==> config.mk <==
export PLATFORM = asap7
export DESIGN_NAME = boot_loader
export DESIGN_NICKNAME = d
export VERILOG_FILES = /design/src/rtl/boot_loader.sv
export SDC_FILE = /design/constraint.sdc
export NUM_CORES = 1
export LEC_CHECK = 0
export CORE_MARGIN = 1.5
export CORE_UTILIZATION = 40
export CORNER = TC
export CTS_CLUSTER_SIZE = 12
export DETAILED_ROUTE_END_ITERATION = 16
export DONT_BUFFER_PORTS = 1
export HOLD_SLACK_MARGIN = 8.0
export PLACE_DENSITY = 0.58
export RECOVER_POWER = 100
export SYNTH_ARGS = -nofsm -noshare
export SYNTH_HDL_FRONTEND = slang
export SYNTH_SLANG_ARGS = --single-unit
==> constraint.sdc <==
# times in ps, capacitances in fF
create_clock -name clk -period 940 [get_ports clk]
set_clock_uncertainty 5 [all_clocks]
set_input_delay 94 -clock clk [delete_from_list [all_inputs] [get_ports clk]]
set_output_delay 94 -clock clk [all_outputs]
set_load 1 [all_outputs]
==> src/rtl/boot_loader.sv <==
// rtl/boot_loader.sv - framed byte-stream program loader with core write passthrough
// Holds the core in reset, loads SYNC/ADDR/LEN/DATA/CSUM frames into memory, then hands the write port to the core.
module boot_loader #(
   parameter int           n    = 8,
   parameter logic [n-1:0] SYNC = 8'hA5
) (
   input  logic         clk,
   input  logic         reset,
   input  logic [n-1:0] in_data,
   input  logic         in_valid,
   output logic         in_ready,
   input  logic [n-1:0] core_wr_data,
   input  logic [n-1:0] core_wr_addr,
   input  logic         core_wr_en,
   output logic [n-1:0] mem_wr_data,
   output logic [n-1:0] mem_wr_addr,
   output logic         mem_wr_en,
   output logic         core_reset,
   output logic         done,
   output logic         err
);

   localparam logic [2:0] S_SYNC = 3'd0;
   localparam logic [2:0] S_ADDR = 3'd1;
   localparam logic [2:0] S_LEN  = 3'd2;
   localparam logic [2:0] S_DATA = 3'd3;
   localparam logic [2:0] S_CSUM = 3'd4;
   localparam logic [2:0] S_DONE = 3'd5;
   localparam logic [2:0] S_RUN  = 3'd6;

   localparam logic [n-1:0] ONE  = 1;
   localparam logic [n-1:0] ZERO = '0;

   logic [2:0]   state_q, state_d;
   logic [n-1:0] ptr_q, ptr_d;
   logic [n-1:0] cnt_q, cnt_d;
   logic [n-1:0] sum_q, sum_d;
   logic         err_q, err_d;
   logic         wr_en_q, wr_en_d;
   logic [n-1:0] wr_addr_q, wr_addr_d;
   logic [n-1:0] wr_data_q, wr_data_d;
   logic [1:0]   sync_q, sync_d;
   logic         accept;
   logic [n-1:0] sum_next;

   // Deassertion of reset only becomes visible to the stream port after two edges.
   assign sync_d   = {sync_q[0], 1'b1};
   assign in_ready = reset && sync_q[1] && (state_q <= S_CSUM);
   assign accept   = in_valid && in_ready;
   assign sum_next = sum_q + in_data;

   always_comb begin
      state_d   = state_q;
      ptr_d     = ptr_q;
      cnt_d     = cnt_q;
      sum_d     = sum_q;
      err_d     = err_q;
      wr_en_d   = 1'b0;
      wr_addr_d = wr_addr_q;
      wr_data_d = wr_data_q;
      case (state_q)
         S_SYNC: begin
            if (accept && in_data == SYNC) begin
               state_d = S_ADDR;
               err_d   = 1'b0;
               sum_d   = ZERO;
            end
         end
         S_ADDR: begin
            if (accept) begin
               ptr_d   = in_data;
               sum_d   = in_data;
               state_d = S_LEN;
            end
         end
         S_LEN: begin
            if (accept) begin
               cnt_d   = in_data;
               sum_d   = sum_next;
               state_d = (in_data != ZERO) ? S_DATA : S_CSUM;
            end
         end
         S_DATA: begin
            if (accept) begin
               wr_en_d   = 1'b1;
               wr_addr_d = ptr_q;
               wr_data_d = in_data;
               ptr_d     = ptr_q + ONE;
               sum_d     = sum_next;
               cnt_d     = cnt_q - ONE;
               if (cnt_q == ONE) begin
                  state_d = S_CSUM;
               end
            end
         end
         S_CSUM: begin
            if (accept) begin
               if (sum_next == ZERO) begin
                  state_d = S_DONE;
               end else begin
                  err_d   = 1'b1;
                  state_d = S_SYNC;
               end
            end
         end
         S_DONE:  state_d = S_RUN;
         S_RUN:   state_d = S_RUN;
         default: state_d = S_SYNC;
      endcase
   end

   always_ff @(posedge clk or negedge reset) begin
      if (!reset) begin
         state_q   <= S_SYNC;
         ptr_q     <= ZERO;
         cnt_q     <= ZERO;
         sum_q     <= ZERO;
         err_q     <= 1'b0;
         wr_en_q   <= 1'b0;
         wr_addr_q <= ZERO;
         wr_data_q <= ZERO;
         sync_q    <= 2'b00;
      end else begin
         state_q   <= state_d;
         ptr_q     <= ptr_d;
         cnt_q     <= cnt_d;
         sum_q     <= sum_d;
         err_q     <= err_d;
         wr_en_q   <= wr_en_d;
         wr_addr_q <= wr_addr_d;
         wr_data_q <= wr_data_d;
         sync_q    <= sync_d;
      end
   end

   // Once running, the core owns the memory write port with no added latency.
   assign mem_wr_en   = (state_q == S_RUN) ? core_wr_en   : wr_en_q;
   assign mem_wr_addr = (state_q == S_RUN) ? core_wr_addr : wr_addr_q;
   assign mem_wr_data = (state_q == S_RUN) ? core_wr_data : wr_data_q;

   assign core_reset = (state_q != S_RUN);
   assign done       = (state_q == S_DONE) || (state_q == S_RUN);
   assign err        = err_q;

endmodule

==> asap7_excerpts/config.mk <==
# From asap7/config.mk (excerpt)
# A value set with ?= is a default, which the design's own settings replace.
export DONT_USE_CELLS          = *x1p*_ASAP7* *xp*_ASAP7*
export DONT_USE_CELLS          += SDF* ICG*
export MIN_ROUTING_LAYER       ?= M2
export MIN_CLK_ROUTING_LAYER   ?= M4
export MAX_ROUTING_LAYER       ?= M7
==> asap7_excerpts/tech.lef <==
# From asap7/lef/asap7_tech_1x_201209.lef (excerpt)
LAYER M1
  TYPE ROUTING ;
  DIRECTION VERTICAL ;
  PITCH 0.036 ;
  WIDTH 0.018 ;
END M1
LAYER M2
  TYPE ROUTING ;
  DIRECTION HORIZONTAL ;
  WIDTH 0.018 ;
  PITCH 0.045 0.036 ;
END M2
LAYER M3
  TYPE ROUTING ;
  DIRECTION VERTICAL ;
  PITCH 0.036 ;
  WIDTH 0.018 ;
END M3
LAYER M4
  TYPE ROUTING ;
  DIRECTION HORIZONTAL ;
  PITCH 0.048 ;
  WIDTH 0.024 ;
END M4
LAYER M5
  TYPE ROUTING ;
  DIRECTION VERTICAL ;
  PITCH 0.048 ;
  WIDTH 0.024 ;
END M5
LAYER M6
  TYPE ROUTING ;
  DIRECTION HORIZONTAL ;
  PITCH 0.064 ;
  WIDTH 0.032 ;
END M6
LAYER M7
  TYPE ROUTING ;
  DIRECTION VERTICAL ;
  PITCH 0.064 ;
  WIDTH 0.032 ;
  TYPE ROUTING ;
  DIRECTION VERTICAL ;
END M7
# From asap7/lef/asap7sc7p5t_28_R_1x_220121a.lef (excerpt)
SITE asap7sc7p5t
  CLASS CORE ;
  SIZE 0.054 BY 0.270 ;
END asap7sc7p5t
==> asap7_excerpts/setRC.tcl <==
# From asap7/setRC.tcl (excerpt)
# kohm/um and fF/um, for estimates until the routed wires are extracted.
set_layer_rc -layer M2 -resistance 4.62311E-02 -capacitance 1.84542E-01
set_layer_rc -layer M3 -resistance 3.63251E-02 -capacitance 1.53955E-01
set_layer_rc -layer M4 -resistance 2.03083E-02 -capacitance 1.89434E-01
set_layer_rc -layer M5 -resistance 1.93005E-02 -capacitance 1.71593E-01
set_layer_rc -layer M6 -resistance 1.18619E-02 -capacitance 1.76146E-01
set_layer_rc -layer M7 -resistance 1.25311E-02 -capacitance 1.47030E-01
set_wire_rc -signal -resistance 3.23151E-02 -capacitance 1.73323E-01
set_wire_rc -clock -resistance 5.13971E-02 -capacitance 1.44549E-01
==> asap7_excerpts/cells.lib <==
/* An excerpt, not the whole library; the values are those that the flow read. It holds, for a
   selection of cell families, the type with the most instances after synthesis (run 1). Some cells
   of the worst setup path after synthesis (run 1) are included. Some of that path's arcs have their
   delay table, with only the index points near the path's slews and loads. Where several tables fit
   an arc's edges, the slowest sets its delay; tables that set no delay on this path are left out.
   Further tables are examples, with their first few index points only. Units and nominal
   conditions, the same in each file, are given once. Other cells, attributes and tables are
   omitted. */
/* asap7/lib/NLDM/asap7sc7p5t_AO_RVT_TT_nldm_211120.lib.gz */
library (asap7sc7p5t_AO_RVT_TT_nldm_211120) {
  delay_model : table_lookup;
  capacitive_load_unit (1,ff);
  leakage_power_unit : "1pW";
  time_unit : "1ps";
  voltage_unit : "1V";
  input_threshold_pct_fall : 50;
  input_threshold_pct_rise : 50;
  nom_temperature : 25;
  nom_voltage : 0.7;
  output_threshold_pct_fall : 50;
  output_threshold_pct_rise : 50;
  slew_lower_threshold_pct_fall : 10;
  slew_lower_threshold_pct_rise : 10;
  slew_upper_threshold_pct_fall : 90;
  slew_upper_threshold_pct_rise : 90;
  operating_conditions (PVT_0P7V_25C) {
    process : 1;
    temperature : 25;
    voltage : 0.7;
  }
  lu_table_template (delay_template_7x7_x1) {
    variable_1 : input_net_transition;
    variable_2 : total_output_net_capacitance;
  }
  cell (AO21x1_ASAP7_75t_R) {
    area : 0.08748;
    leakage_power () {
      value : 121.333;
    }
    pin (Y) {
      direction : output;
      function : "(A1 * A2) + (B)";
      max_capacitance : 46.08;
    }
    pin (A1) {
      direction : input;
      capacitance : 0.556025;
      rise_capacitance : 0.556025;
      fall_capacitance : 0.547479;
    }
    pin (A2) {
      direction : input;
      capacitance : 0.57002;
      rise_capacitance : 0.57002;
      fall_capacitance : 0.56961;
    }
    pin (B) {
      direction : input;
      capacitance : 0.570737;
      rise_capacitance : 0.56451;
      fall_capacitance : 0.570737;
    }
  }
  cell (AOI22x1_ASAP7_75t_R) {
    area : 0.1458;
    pin (Y) {
      direction : output;
      function : "(!A1 * !B1) + (!A1 * !B2) + (!A2 * !B1) + (!A2 * !B2)";
      max_capacitance : 46.08;
      timing () {
        related_pin : "B1";
        timing_sense : negative_unate;
        timing_type : combinational;
        when : "(!A1 * A2 * B2)";
        cell_rise (delay_template_7x7_x1) {
          index_1 ("20, 40, 80");
          index_2 ("0.72, 1.44");
          values ( \
            "16.6124, 19.5234", \
            "20.7776, 24.1448", \
            "26.5023, 30.847" \
          );
        }
      }
    }
    pin (A1) {
      direction : input;
      capacitance : 1.07125;
      rise_capacitance : 1.07125;
      fall_capacitance : 1.05369;
    }
    pin (A2) {
      direction : input;
      capacitance : 1.20547;
      rise_capacitance : 1.20541;
      fall_capacitance : 1.20547;
    }
    pin (B1) {
      direction : input;
      capacitance : 0.977455;
      rise_capacitance : 0.977455;
      fall_capacitance : 0.976512;
    }
    pin (B2) {
      direction : input;
      capacitance : 1.12135;
      rise_capacitance : 1.10734;
      fall_capacitance : 1.12135;
    }
  }
}
/* asap7/lib/NLDM/asap7sc7p5t_INVBUF_RVT_TT_nldm_220122.lib.gz */
library (asap7sc7p5t_INVBUF_RVT_TT_nldm_211120) {
  lu_table_template (delay_template_7x7_x1) {
    variable_1 : input_net_transition;
    variable_2 : total_output_net_capacitance;
  }
  cell (BUFx6f_ASAP7_75t_R) {
    area : 0.1458;
    pin (Y) {
      direction : output;
      function : "A";
      max_capacitance : 184.32;
      timing () {
        related_pin : "A";
        timing_sense : positive_unate;
        timing_type : combinational;
        cell_rise (delay_template_7x7_x1) {
          index_1 ("5, 10, 20");
          index_2 ("2.88, 5.76");
          values ( \
            "14.6889, 17.1104", \
            "16.4199, 18.8364", \
            "19.7255, 22.1322" \
          );
        }
      }
    }
    pin (A) {
      direction : input;
      capacitance : 1.20287;
      rise_capacitance : 1.20169;
      fall_capacitance : 1.20287;
    }
  }
  cell (INVx1_ASAP7_75t_R) {
    area : 0.04374;
    leakage_power () {
      value : 51.1588;
    }
    pin (Y) {
      direction : output;
      function : "!A";
      max_capacitance : 46.08;
    }
    pin (A) {
      direction : input;
      capacitance : 0.619928;
      rise_capacitance : 0.619928;
      fall_capacitance : 0.619647;
    }
  }
}
/* asap7/lib/NLDM/asap7sc7p5t_OA_RVT_TT_nldm_211120.lib.gz */
library (asap7sc7p5t_OA_RVT_TT_nldm_211120) {
  cell (OA21x2_ASAP7_75t_R) {
    area : 0.10206;
    leakage_power () {
      value : 177.822;
    }
    pin (Y) {
      direction : output;
      function : "(A1 * B) + (A2 * B)";
      max_capacitance : 92.16;
    }
    pin (A1) {
      direction : input;
      capacitance : 0.554684;
      rise_capacitance : 0.547145;
      fall_capacitance : 0.554684;
    }
    pin (A2) {
      direction : input;
      capacitance : 0.584891;
      rise_capacitance : 0.583924;
      fall_capacitance : 0.584891;
    }
    pin (B) {
      direction : input;
      capacitance : 0.572654;
      rise_capacitance : 0.572654;
      fall_capacitance : 0.565111;
    }
  }
}
/* asap7/lib/NLDM/asap7sc7p5t_SEQ_RVT_TT_nldm_220123.lib */
library (asap7sc7p5t_SEQ_RVT_TT_nldm_220123) {
  power_lut_template (passive_power_template_7x1) {
    variable_1 : input_transition_time;
  }
  cell (DFFASRHQNx1_ASAP7_75t_R) {
    area : 0.37908;
    leakage_power () {
      value : 288.555;
    }
    pin (QN) {
      direction : output;
      function : "IQN";
      max_capacitance : 46.08;
    }
    pin (CLK) {
      direction : input;
      capacitance : 0.462899;
      rise_capacitance : 0.462899;
      fall_capacitance : 0.461096;
      internal_power () {
        when : "(!D * !RESETN * !SETN * !QN)";
        rise_power (passive_power_template_7x1) {
          index_1 ("5, 10");
          values ( \
            "0.267014, 0.264108" \
          );
        }
      }
    }
    pin (D) {
      direction : input;
      capacitance : 0.561679;
      rise_capacitance : 0.561679;
      fall_capacitance : 0.558755;
    }
    pin (RESETN) {
      direction : input;
      capacitance : 0.73979;
      rise_capacitance : 0.73979;
      fall_capacitance : 0.737324;
    }
    pin (SETN) {
      direction : input;
      capacitance : 1.07945;
      rise_capacitance : 1.07724;
      fall_capacitance : 1.07945;
    }
    ff (IQN,IQNN) {
      clear : "!SETN";
      clocked_on : "CLK";
      next_state : "!D";
      preset : "!RESETN";
    }
  }
}
/* asap7/lib/NLDM/asap7sc7p5t_SIMPLE_RVT_TT_nldm_211120.lib.gz */
library (asap7sc7p5t_SIMPLE_RVT_TT_nldm_211120) {
  lu_table_template (delay_template_7x7_x1) {
    variable_1 : input_net_transition;
    variable_2 : total_output_net_capacitance;
  }
  cell (FAx1_ASAP7_75t_R) {
    area : 0.20412;
    pin (CON) {
      direction : output;
      function : "(!A * !B) + (!A * !CI) + (!B * !CI)";
      max_capacitance : 46.08;
      timing () {
        related_pin : "CI";
        timing_sense : negative_unate;
        timing_type : combinational;
        when : "(!A * B)";
        cell_rise (delay_template_7x7_x1) {
          index_1 ("10, 20, 40");
          index_2 ("1.44, 2.88");
          values ( \
            "25.8776, 37.3081", \
            "28.9828, 40.3977", \
            "35.5839, 47.0042" \
          );
        }
      }
    }
    pin (SN) {
      direction : output;
      function : "(A * B * !CI) + (A * !B * CI) + (!A * B * CI) + (!A * !B * !CI)";
      max_capacitance : 46.08;
    }
    pin (A) {
      direction : input;
      capacitance : 1.82696;
      rise_capacitance : 1.82329;
      fall_capacitance : 1.82696;
    }
    pin (B) {
      direction : input;
      capacitance : 1.99671;
      rise_capacitance : 1.99586;
      fall_capacitance : 1.99671;
    }
    pin (CI) {
      direction : input;
      capacitance : 1.49446;
      rise_capacitance : 1.4923;
      fall_capacitance : 1.49446;
    }
  }
  cell (NAND2x1_ASAP7_75t_R) {
    area : 0.08748;
    pin (Y) {
      direction : output;
      function : "(!A) + (!B)";
      max_capacitance : 46.08;
      timing () {
        related_pin : "B";
        timing_sense : negative_unate;
        timing_type : combinational;
        cell_fall (delay_template_7x7_x1) {
          index_1 ("10, 20");
          index_2 ("1.44, 2.88");
          values ( \
            "10.2745, 14.4145", \
            "13.1088, 17.7457" \
          );
        }
      }
    }
    pin (A) {
      direction : input;
      capacitance : 0.990183;
      rise_capacitance : 0.990183;
      fall_capacitance : 0.953971;
    }
    pin (B) {
      direction : input;
      capacitance : 0.990331;
      rise_capacitance : 0.988843;
      fall_capacitance : 0.990331;
    }
  }
  cell (NOR2x1_ASAP7_75t_R) {
    area : 0.08748;
    leakage_power () {
      value : 82.0628;
    }
    pin (Y) {
      direction : output;
      function : "(!A * !B)";
      max_capacitance : 46.08;
    }
    pin (A) {
      direction : input;
      capacitance : 1.00136;
      rise_capacitance : 0.963743;
      fall_capacitance : 1.00136;
    }
    pin (B) {
      direction : input;
      capacitance : 1.01718;
      rise_capacitance : 1.01718;
      fall_capacitance : 1.01471;
    }
  }
  cell (OR3x1_ASAP7_75t_R) {
    area : 0.08748;
    pin (Y) {
      direction : output;
      function : "(A) + (B) + (C)";
      max_capacitance : 46.08;
      timing () {
        related_pin : "A";
        timing_sense : positive_unate;
        timing_type : combinational;
        cell_fall (delay_template_7x7_x1) {
          index_1 ("5, 10, 20, 40");
          index_2 ("1.44, 2.88, 5.76");
          values ( \
            "29.3404, 35.2803, 45.5561", \
            "30.3813, 36.3023, 46.604", \
            "33.2429, 39.1567, 49.4658", \
            "38.7962, 44.7739, 55.0552" \
          );
        }
      }
    }
    pin (A) {
      direction : input;
      capacitance : 0.591509;
      rise_capacitance : 0.591509;
      fall_capacitance : 0.589412;
    }
    pin (B) {
      direction : input;
      capacitance : 0.553062;
      rise_capacitance : 0.541743;
      fall_capacitance : 0.553062;
    }
    pin (C) {
      direction : input;
      capacitance : 0.553348;
      rise_capacitance : 0.540973;
      fall_capacitance : 0.553348;
    }
  }
  cell (XNOR2x2_ASAP7_75t_R) {
    area : 0.16038;
    pin (Y) {
      direction : output;
      function : "(A * B) + (!A * !B)";
      max_capacitance : 92.16;
      timing () {
        related_pin : "A";
        timing_sense : positive_unate;
        timing_type : combinational;
        when : "B";
        cell_fall (delay_template_7x7_x1) {
          index_1 ("5, 10, 20, 40");
          index_2 ("1.44, 2.88");
          values ( \
            "26.8903, 30.5251", \
            "28.2114, 31.8405", \
            "30.7335, 34.3961", \
            "35.5789, 39.1884" \
          );
        }
      }
    }
    pin (A) {
      direction : input;
      capacitance : 0.972655;
      rise_capacitance : 0.968393;
      fall_capacitance : 0.972655;
    }
    pin (B) {
      direction : input;
      capacitance : 0.940348;
      rise_capacitance : 0.940348;
      fall_capacitance : 0.83577;
    }
  }
}
Cells and area after synthesis (run 1), for the excerpt's cell types.
Instances and area: AO21x1 (number 55, total area 4.811 µm²); DFFASRHQNx1 (number 47, total area 17.817 µm²); NOR2x1 (number 31, total area 2.712 µm²); INVx1 (number 30, total area 1.312 µm²); OA21x2 (number 24, total area 2.449 µm²); NAND2x1 (number 20, total area 1.750 µm²); XNOR2x2 (number 14, total area 2.245 µm²); OR3x1 (number 14, total area 1.225 µm²); AOI22x1 (number 3, total area 0.437 µm²); BUFx6f (number 2, total area 0.292 µm²); FAx1 (number 1, total area 0.204 µm²); other types (26) (number 111, total area 11.664 µm²); total (number 352, total area 46.918 µm²).

Cell delays on the worst setup path before layout (run 1). Ideal clock, no wire load.

Kind: input to register. Arrival at the input port: 94.0 ps.

Arcs: BUFx6f (timing arc A -> Y, transitions rise -> rise, input transition 0.0 ps, fanout 8, output load 5.72 fF, cell delay 15.4 ps, output arrival 109.4 ps); NAND2x1 (timing arc B -> Y, transitions rise -> fall, input transition 12.7 ps, fanout 1, output load 1.49 fF, cell delay 11.2 ps, output arrival 120.6 ps); FAx1 (timing arc CI -> CON, transitions fall -> rise, input transition 14.9 ps, fanout 2, output load 1.56 fF, cell delay 28.3 ps, output arrival 148.9 ps); INVx1 (timing arc A -> Y, transitions rise -> fall, input transition 52.0 ps, fanout 1, output load 0.96 fF, cell delay 16.2 ps, output arrival 165.1 ps); MAJx2 (timing arc C -> Y, transitions fall -> fall, input transition 18.0 ps, fanout 1, output load 0.96 fF, cell delay 29.9 ps, output arrival 194.9 ps); MAJx2 (timing arc C -> Y, transitions fall -> fall, input transition 11.6 ps, fanout 3, output load 2.77 fF, cell delay 32.5 ps, output arrival 227.4 ps); MAJx2 (timing arc C -> Y, transitions fall -> fall, input transition 17.4 ps, fanout 1, output load 0.96 fF, cell delay 29.7 ps, output arrival 257.1 ps); MAJx2 (timing arc C -> Y, transitions fall -> fall, input transition 11.7 ps, fanout 1, output load 0.97 fF, cell delay 28.1 ps, output arrival 285.1 ps); XNOR2x2 (timing arc A -> Y, transitions fall -> fall, input transition 11.4 ps, fanout 3, output load 1.69 fF, cell delay 29.2 ps, output arrival 314.3 ps); OR3x1 (timing arc A -> Y, transitions fall -> fall, input transition 12.9 ps, fanout 2, output load 1.95 fF, cell delay 33.3 ps, output arrival 347.6 ps); AOI22x1 (timing arc B1 -> Y, transitions fall -> rise, input transition 20.1 ps, fanout 1, output load 0.56 fF, cell delay 16.0 ps, output arrival 363.6 ps).

Arrival: 363.6 ps. Required time: 906.6 ps. Slack: 542.9 ps.

==> impl_metrics.yaml, run 1 <==
floorplanning:
  die_x_um: 13.8
  ios: 49
  die_y_um: 13.8
  initial_core_util_pct: 41.3
  num_rows: 39
  core-area_um2: 114
  design.die.area_um2: 191
logic_synthesis:
  synth_area_um2: 46.9
  netlist_top_cells_area: "DFFASRHQNx1 (38%), AO21x1 (10%), NOR2x1 (5.8%)"
  synth_warnings: 1
  synth_ff_type: "DFFASRHQNx1"
  synth_top_area_share_pct: 38.0
  yosysSeqAreaShare_pct: 38.0
  async_flop_share_pct: 100
  synth.distinct_cells: 37
  avgSynthCellArea_um2: 0.133
  syn_inst: 352
  synth-seq-cells: 47
  synth_top_area_cell: "DFFASRHQNx1"
layout:
  final_common_cell: "AO21x1"
  diodes: 0
  seqCellArea_um2: 17.8
  nNetsFinal: 419
  area_growth_pct: 7.86
  drive_gt1_share_pct: 21.5
  nFillCells: 595
  layout_common_cells: "AO21x1 (55), TIEHIx1 (48), DFFASRHQNx1 (47)"
  final_area_um2: 50.6
  utilization_pct: 44.5
  multiInputGateArea_um2: 25.9
global_route:
  grt_max_degree: 48
  grt_pass1_wl_mm: 1.55
  grt_overflow: 0
  track_usage_pct: 6.23
  grt_pass1_vias: 2980
sta:
  max_clock_freq_mhz: 1980
  rsz0062_at_grt: "false"
  period_share_pct: 53.6
  slew_headroom_pct: 33.5
  setup_viol: 0
  tightest_slew_ps: 213
  period_minus_slack_ps: 504
  hold_viol_final: 0
  finalMaxSlewViolations: 0
  fin_ws_ps: 436
  tns_ps: 0
cts:
  cts_buffers: 5
  cts_tree: "built"
  worstSkewPairLatency_ps: 59
  cts.sinks: 47
  cts-root-buf: "BUFx4"
  clockBufferDepth: 2
  clkTransAtPathRegs_ps: 28
  htreeDepth: 2
pwr:
  power.internal_mw: 0.206
  switching_power_mw: 0.145
  leakagePower_nw: 31.2
  pwr-share-seq_pct: 38.5
  power_density_nw_per_um2: 6930
  vdd_drop_max_mv: 2.02
  swShare_pct: 41.2
  pwr-share-clk_pct: 9.0
  p_comb_share_pct: 52.6
route:
  vias: 3333
  m2_length_um: 403
  ant_nets: 0
  vias_per_cell: 7.11
  dr_wl_m4_um: 109
  drcViolationCount: 0
  drt_iter0_markers: 89
  wl_per_cell_um: 2.13
  drt-pass1-iter-count: 3
  wl_m3_um: 464
  wl_mm: 1.00
worst_hold_path:
  hp-class: "primary input to register"
run:
  max_cap_violations: 0
setup_path:
  startpoint_type: "register"
  crit_slowest_cell: "DFFASRHQNx1"
  required_ps: 841
  cp_slowest_stage_delay_ps: 112
  path_cells: "INVx1 > AND3x1 > BUFx2 > NOR2x1 > AO21x1"
  crit_path_end_kind: "output pin"
  arrival_ps: 405
  critical_path_class: "register to output pin"
  worstPathMaxFanout: 35
placement:
  placed_cell_area_um2: 49.8
  hpwl_um: 699
  pre_cts_ws_ps: 509
  gp_congestion: 0.513
  io_buffers: 0
outcome:
  outcome: "finished clean"
[path summary, 6_finish.rpt]
kind / from / to / slack [ps] / cells after the start
min reg2reg: sync_q[0] / sync_q[1] / 42 / 1
max: state_q[2] / mem_wr_data[2] / 436 / 5
min: in_data[7] / cnt_q[7] / 32 / 2
max reg2reg: state_q[1] / wr_data_q[4] / 462 / 6
max in group asynchronous: reset / wr_addr_q[6] / 818 / 1
min in group asynchronous: reset / sum_q[7] / 68 / 1
[timing repair]
item                      in CTS  in global routing
setup buffers                  0                  0
hold buffers                   1                  0
resized for setup              0                  0
hold endpoints to repair      47                  0
[logic make-up (layout without fill, tap and decap cells)]
group / count (synthesis) / count (layout) / synth area share, %
adders and majority gates: 7 / 7 / 2.11
other: 1 / 48 / 0.0932
buffers and inverters: 53 / 45 / 6.68
AOI/OAI and AO/OA: 122 / 122 / 27.3
xor gates and xnor gates: 16 / 16 / 5.50
and+or+nand+nor: 106 / 106 / 20.4
DFF: 47 / 47 / 38.0
[state kept, by name, summed over array words and instances (netlist names)]
name       flops
cnt_q          8
ptr_q          8
sum_q          8
wr_addr_q      8
wr_data_q      8
state_q        3
sync_q         2
err            1
wr_en_q        1
[critical path, delay by kind of cell, from the launching register on]
| family | cells | cell delay [ps] |
|---|---|---|
| flops | 1 | 112 |
| simple gates | 2 | 63 |
| compound gates | 1 | 30 |
| buf+inv | 2 | 129 |
[layer usage]
metal  vias to the layer above  GRT usage (%)  part of all wire [%]
M7                           -              0                     0
M6                           0              0                     0
M5                           0           1.57                   2.3
M4                          22           2.70                    11
M3                         209           11.8                    46
M2                        1852           14.4                    40
M1                        1250              -                     -
[power by group through the flow]
stage	Clock, mW	Sequential, mW	Combinational, mW
after CTS	0.0321	0.135	0.185
after detailed placement	0	0.137	0.183
after floorplan	0	0.127	0.179
after global routing	0.0341	0.138	0.194
final	0.0314	0.135	0.185
after global placement	0	0.136	0.182
[area by class of cell]
| type | instances | area share, % |
|---|---|---|
| Timing Repair Buffer | 2 | 0.288 |
| Tie cell | 48 | 4.15 |
| Sequential cell | 47 | 35.2 |
| Clock inverter | 2 | 0.288 |
| Multi-Input combinational cell | 251 | 51.2 |
| Inverter | 35 | 3.20 |
| Tap cell | 78 | 4.49 |
| Clock buffer | 6 | 1.15 |
[per-stage QoR]
stage | hold slack [ps] | std cells | power, mW
floorplan | 41.6 | 399 | 0.305
global placement | 42.7 | 460 | 0.318
detailed placement | 43.5 | 460 | 0.320
CTS | 30.7 | 469 | 0.352
global route | 28.3 | 469 | 0.366
finish | 31.6 | 469 | 0.351
[synth_stat cells, types with 4 or more instances]
cell         number
AND2x2            8
AND3x1           20
AO21x1           55
AO22x1            8
AOI21x1           8
BUFx2            15
DFFASRHQNx1      47
INVx1            30
INVx2             4
MAJx2             6
NAND2x1          20
NOR2x1           31
OA211x2          10
OA21x2           24
OAI21x1           4
OR3x1            14
OR5x1             4
XNOR2x2          14
(Power assumes the default switching activity.)
==> inputs of run 2 (changes only) <==
- clock period: 940 -> 465 ps (I/O delays scaled with it)
==> impl_metrics.yaml, run 2 (synthesis gave the netlist of run 1 again) <==
sta:
  max_clock_freq_mhz: 2420
  period_minus_slack_ps: 413
  fin_ws_ps: 52.3
  rsz0062_at_grt: "false"
  period_share_pct: 88.7
  finalMaxSlewViolations: 0
  tightest_slew_ps: 218
  whs_ps: 9.58
  setup_viol: 0
  slew_headroom_pct: 31.9
  tns_ps: 0
  hold_viol_final: 0
floorplanning:
  die_y_um: 13.8
  num_rows: 39
  core-area_um2: 114
  die_x_um: 13.8
  ios: 49
  initial_core_util_pct: 41.3
  design.die.area_um2: 191
setup_path:
  crit_path_end_kind: "output pin"
  worstPathMaxFanout: 23
  r2r_cells: 11
  arrival_ps: 361
  worstReg2RegStart: "sum_q[0]"
  startpoint_type: "register"
  endpoint: "mem_wr_data[2]"
  crit_path_start: "state_q[1]"
  required_ps: 414
  critical_path_class: "register to output pin"
  regToRegSetupSlack_ps: 71
  reg2reg_to: "err"
route:
  drt_iter0_markers: 97
  drcViolationCount: 0
  vias_per_cell: 7.04
  drt-pass1-iter-count: 4
  ant_nets: 0
  wl_per_cell_um: 2.10
  wl_mm: 1.02
  vias: 3405
layout:
  final_common_cell: "AO21x1"
  seqCellArea_um2: 17.8
  area_growth_pct: 10.8
  nFillCells: 628
  multiInputGateArea_um2: 25.9
  nNetsFinal: 435
  final_area_um2: 52.0
  layout_common_cells: "AO21x1 (55), TIEHIx1 (48), DFFASRHQNx1 (47)"
  diodes: 0
  drive_gt1_share_pct: 24.1
placement:
  io_buffers: 0
  placed_cell_area_um2: 50.3
  gp_congestion: 0.515
  pre_cts_ws_ps: 73.0
  hpwl_um: 701
global_route:
  grt_overflow: 0
  grt_pass1_wl_mm: 1.64
  grt_max_degree: 48
  track_usage_pct: 6.57
  grt_pass1_vias: 3111
cts:
  cts.sinks: 47
  cts_buffers: 5
  clockBufferDepth: 2
  cts_tree: "built"
  cts-root-buf: "BUFx4"
  clkTransAtPathRegs_ps: 25
  htreeDepth: 2
  worstSkewPairLatency_ps: 58
pwr:
  vdd_drop_max_mv: 4.92
  power_density_nw_per_um2: 14000
  leakagePower_nw: 32.9
worst_hold_path:
  hp-class: "primary input to register"
outcome:
  outcome: "finished clean"
run:
  max_cap_violations: 0
-- run 2: what timing repair did --
item                                   in CTS  in global routing
hold buffers                               11                  1
resized for setup                           0                  0
setup buffers                               0                  0
endpoints found under the hold margin      70                  1
-- run 2: per-stage QoR --
| step | cells | total power [mW] | util (%) |
|---|---|---|---|
| floorplan | 399 | 0.617 | - |
| global placement | 465 | 0.651 | 44.3 |
| detailed placement | 465 | 0.652 | 44.3 |
| CTS | 483 | 0.732 | 45.7 |
| global route | 484 | 0.760 | 45.7 |
| finish | 484 | 0.726 | 45.7 |
-- run 2: per-layer routing --
layer | vias up | wire (um) | track usage [%]
M1 | 1282 | - | -
M2 | 1911 | 406 | 15.6
M3 | 193 | 471 | 12.7
M4 | 19 | 115 | 2.23
M5 | 0 | 23 | 1.53
M6 | 0 | 0 | 0
M7 | - | 0 | 0
-- run 2: area by class of cell --
| class | count | area share [%] |
|---|---|---|
| timing repair buffer | 18 | 2.69 |
| tie | 48 | 4.04 |
| clock buffer | 7 | 1.71 |
| tap | 78 | 4.37 |
| multi-input combinational | 251 | 49.8 |
| sequential | 47 | 34.3 |
| inverter | 35 | 3.08 |
-- run 2: how the worst min path moves through the flow --
| stage | from | endpoint | slack (ps) | cells after the start |
|---|---|---|---|---|
| after floorplan | reset | cnt_q[0] | 20 | 0 |
| after global placement | reset | sum_q[6] | 22 | 0 |
| after detailed placement | reset | sum_q[5] | 22 | 0 |
| after CTS | in_data[2] | wr_data_q[2] | 8 | 2 |
| after global routing | in_data[7] | cnt_q[7] | 9 | 3 |
| final | in_data[7] | cnt_q[7] | 10 | 3 |
-- run 2: report_power, final --
part	internal, mW	total (mW)	leakage (nW)	switching (mW)
clock	0.0357	0.0729	1.14	0.0372
combinational	0.204	0.396	23.4	0.193
sequential	0.197	0.257	8.36	0.0601
total	0.437	0.726	32.9	0.290
-- run 2: worst max-delay path: stages (launching register included) --
cell and delay [ps]:
DFFASRHQNx1 58, BUFx2 41, INVx1 32, AND3x1 76
BUFx6f 48, NOR2x1 14, AO21x1 27
==> inputs of run 3 (changes only) <==
- CORE_UTILIZATION: 40 -> 35
- PLACE_DENSITY: 0.58 -> 0.52
==> impl_metrics.yaml, run 3 (synthesis gave the netlist of run 1 again) <==
floorplanning:
  core-area_um2: 131
  die_x_um: 14.6
  die_y_um: 14.6
  initial_core_util_pct: 35.8
  design.die.area_um2: 213
  num_rows: 42
  ios: 49
route:
  vias: 3431
  drt-pass1-iter-count: 3
  drcViolationCount: 0
  drt_iter0_markers: 81
  vias_per_cell: 6.92
  wl_per_cell_um: 2.14
  wl_m3_um: 485
  dr_wl_m4_um: 90
  wl_mm: 1.06
  m2_length_um: 460
  ant_nets: 0
sta:
  rsz0062_at_grt: "false"
  finalMaxSlewViolations: 0
  period_minus_slack_ps: 418
  slew_headroom_pct: 31.6
  max_clock_freq_mhz: 2390
  tns_ps: 0
  hold_viol_final: 0
  tightest_slew_ps: 219
  period_share_pct: 89.8
  setup_viol: 0
layout:
  diodes: 0
  nFillCells: 705
  drive_gt1_share_pct: 25.5
  multiInputGateArea_um2: 25.9
  finalNonFillerCells: 496
  nNetsFinal: 440
  final_common_cell: "AO21x1"
  seqCellArea_um2: 17.8
  area_growth_pct: 12.0
  layout_common_cells: "AO21x1 (55), TIEHIx1 (48), DFFASRHQNx1 (47)"
global_route:
  track_usage_pct: 6.08
  grt_pass1_wl_mm: 1.64
  grt_pass1_vias: 3003
  grt_use_m3_pct: 11.1
  grt_max_degree: 48
  grt_use_m4_pct: 1.88
  grt_overflow: 0
  top_usage_layer: "M2"
  m2_usage_pct: 15.2
cts:
  cts.sinks: 47
  clkTransAtPathRegs_ps: 28
  cts_buffers: 5
  hold_buffers: 15
  cts.repair.resized: 0
  htreeDepth: 2
  postCtsSetupRepairBufs: 0
  cts_tree: "built"
  clockBufferDepth: 2
  cts-root-buf: "BUFx4"
  worstSkewPairLatency_ps: 60
setup_path:
  worstReg2RegStart: "state_q[1]"
  regToRegSetupSlack_ps: 63
  critical_path_class: "register to output pin"
  crit_path_end_kind: "output pin"
  startpoint_type: "register"
  cpLargestDelayFamily: "buffers and inverters"
  crit_slowest_cell: "AND3x1"
  arrival_ps: 366
  required_ps: 414
  worstPathMaxFanout: 23
  reg2reg_to: "wr_data_q[2]"
  r2r_cells: 9
  cp_slowest_stage_delay_ps: 77
  crit_path_start: "state_q[1]"
  path_cells: "BUFx2 > INVx1 > AND3x1 > BUFx6f > NOR2x1 > AO21x1"
  crit_buf_inv: 3
run:
  max_cap_violations: 0
worst_hold_path:
  min_from: "in_data[3]"
  hp-class: "primary input to register"
  whs_path_depth: 2
  hold_end: "wr_data_q[3]"
placement:
  hpwl_um: 703
  dp_cells: 471
  io_buffers: 0
  gp_congestion: 0.519
pwr:
  vdd_drop_max_mv: 2.47
  power_density_nw_per_um2: 13900
  leakagePower_nw: 33.2
outcome:
  outcome: "finished clean"
[run 3: cell types whose count changed in the layout (fill, tap and decap cells not counted)]
cell / delta
BUFx2: +5
BUFx10: -1
INVx4: +1
INVx1: -1
INVx2: +1
INVx5: +1
[run 3: worst max path at each step]
stage | to | depth (start not counted)
after floorplan | state_q[0] | 11
after global placement | state_q[0] | 11
after detailed placement | err | 11
after CTS | mem_wr_data[6] | 6
after global routing | mem_wr_data[3] | 6
final | mem_wr_data[3] | 6
[run 3: area by class of cell]
| type | count | share of cell area (%) |
|---|---|---|
| tap | 84 | 4.66 |
| sequential | 47 | 33.9 |
| clock inverter | 2 | 0.361 |
| timing repair buffer | 23 | 3.36 |
| inverter | 35 | 3.08 |
| tie | 48 | 4.00 |
| multi-input combinational | 251 | 49.3 |
| clock buffer | 6 | 1.30 |
[run 3: per-stage QoR]
| stage | setup slack (ps) | hold slack (ps) | util (%) | total power, mW | cell area, um2 |
|---|---|---|---|---|---|
| global placement | 77.2 | 22.4 | 38.5 | 0.653 | 50.5 |
| detailed placement | 70.7 | 22.4 | 38.5 | 0.653 | 50.5 |
| floorplan | 87.1 | 20.3 | - | 0.617 | 49.0 |
| finish | 47.2 | 9.44 | 40.1 | 0.729 | 52.5 |
| CTS | 58.3 | 8.53 | 40.0 | 0.735 | 52.5 |
| global route | 29.7 | 8.29 | 40.1 | 0.762 | 52.5 |
[run 3: routing by layer]
layer / up-vias / share of wire [%]
M5: 0 / 2.5
M3: 167 / 46
M6: 0 / 0
M4: 19 / 8.5
M2: 1953 / 43
M1: 1292 / -
M7: - / 0
[run 3: power breakdown]
group	internal [mW]	total (mW)	switching (mW)
logic	0.207	0.402	0.195
registers	0.197	0.256	0.0587
clock network	0.0292	0.0721	0.0429
total	0.433	0.729	0.297
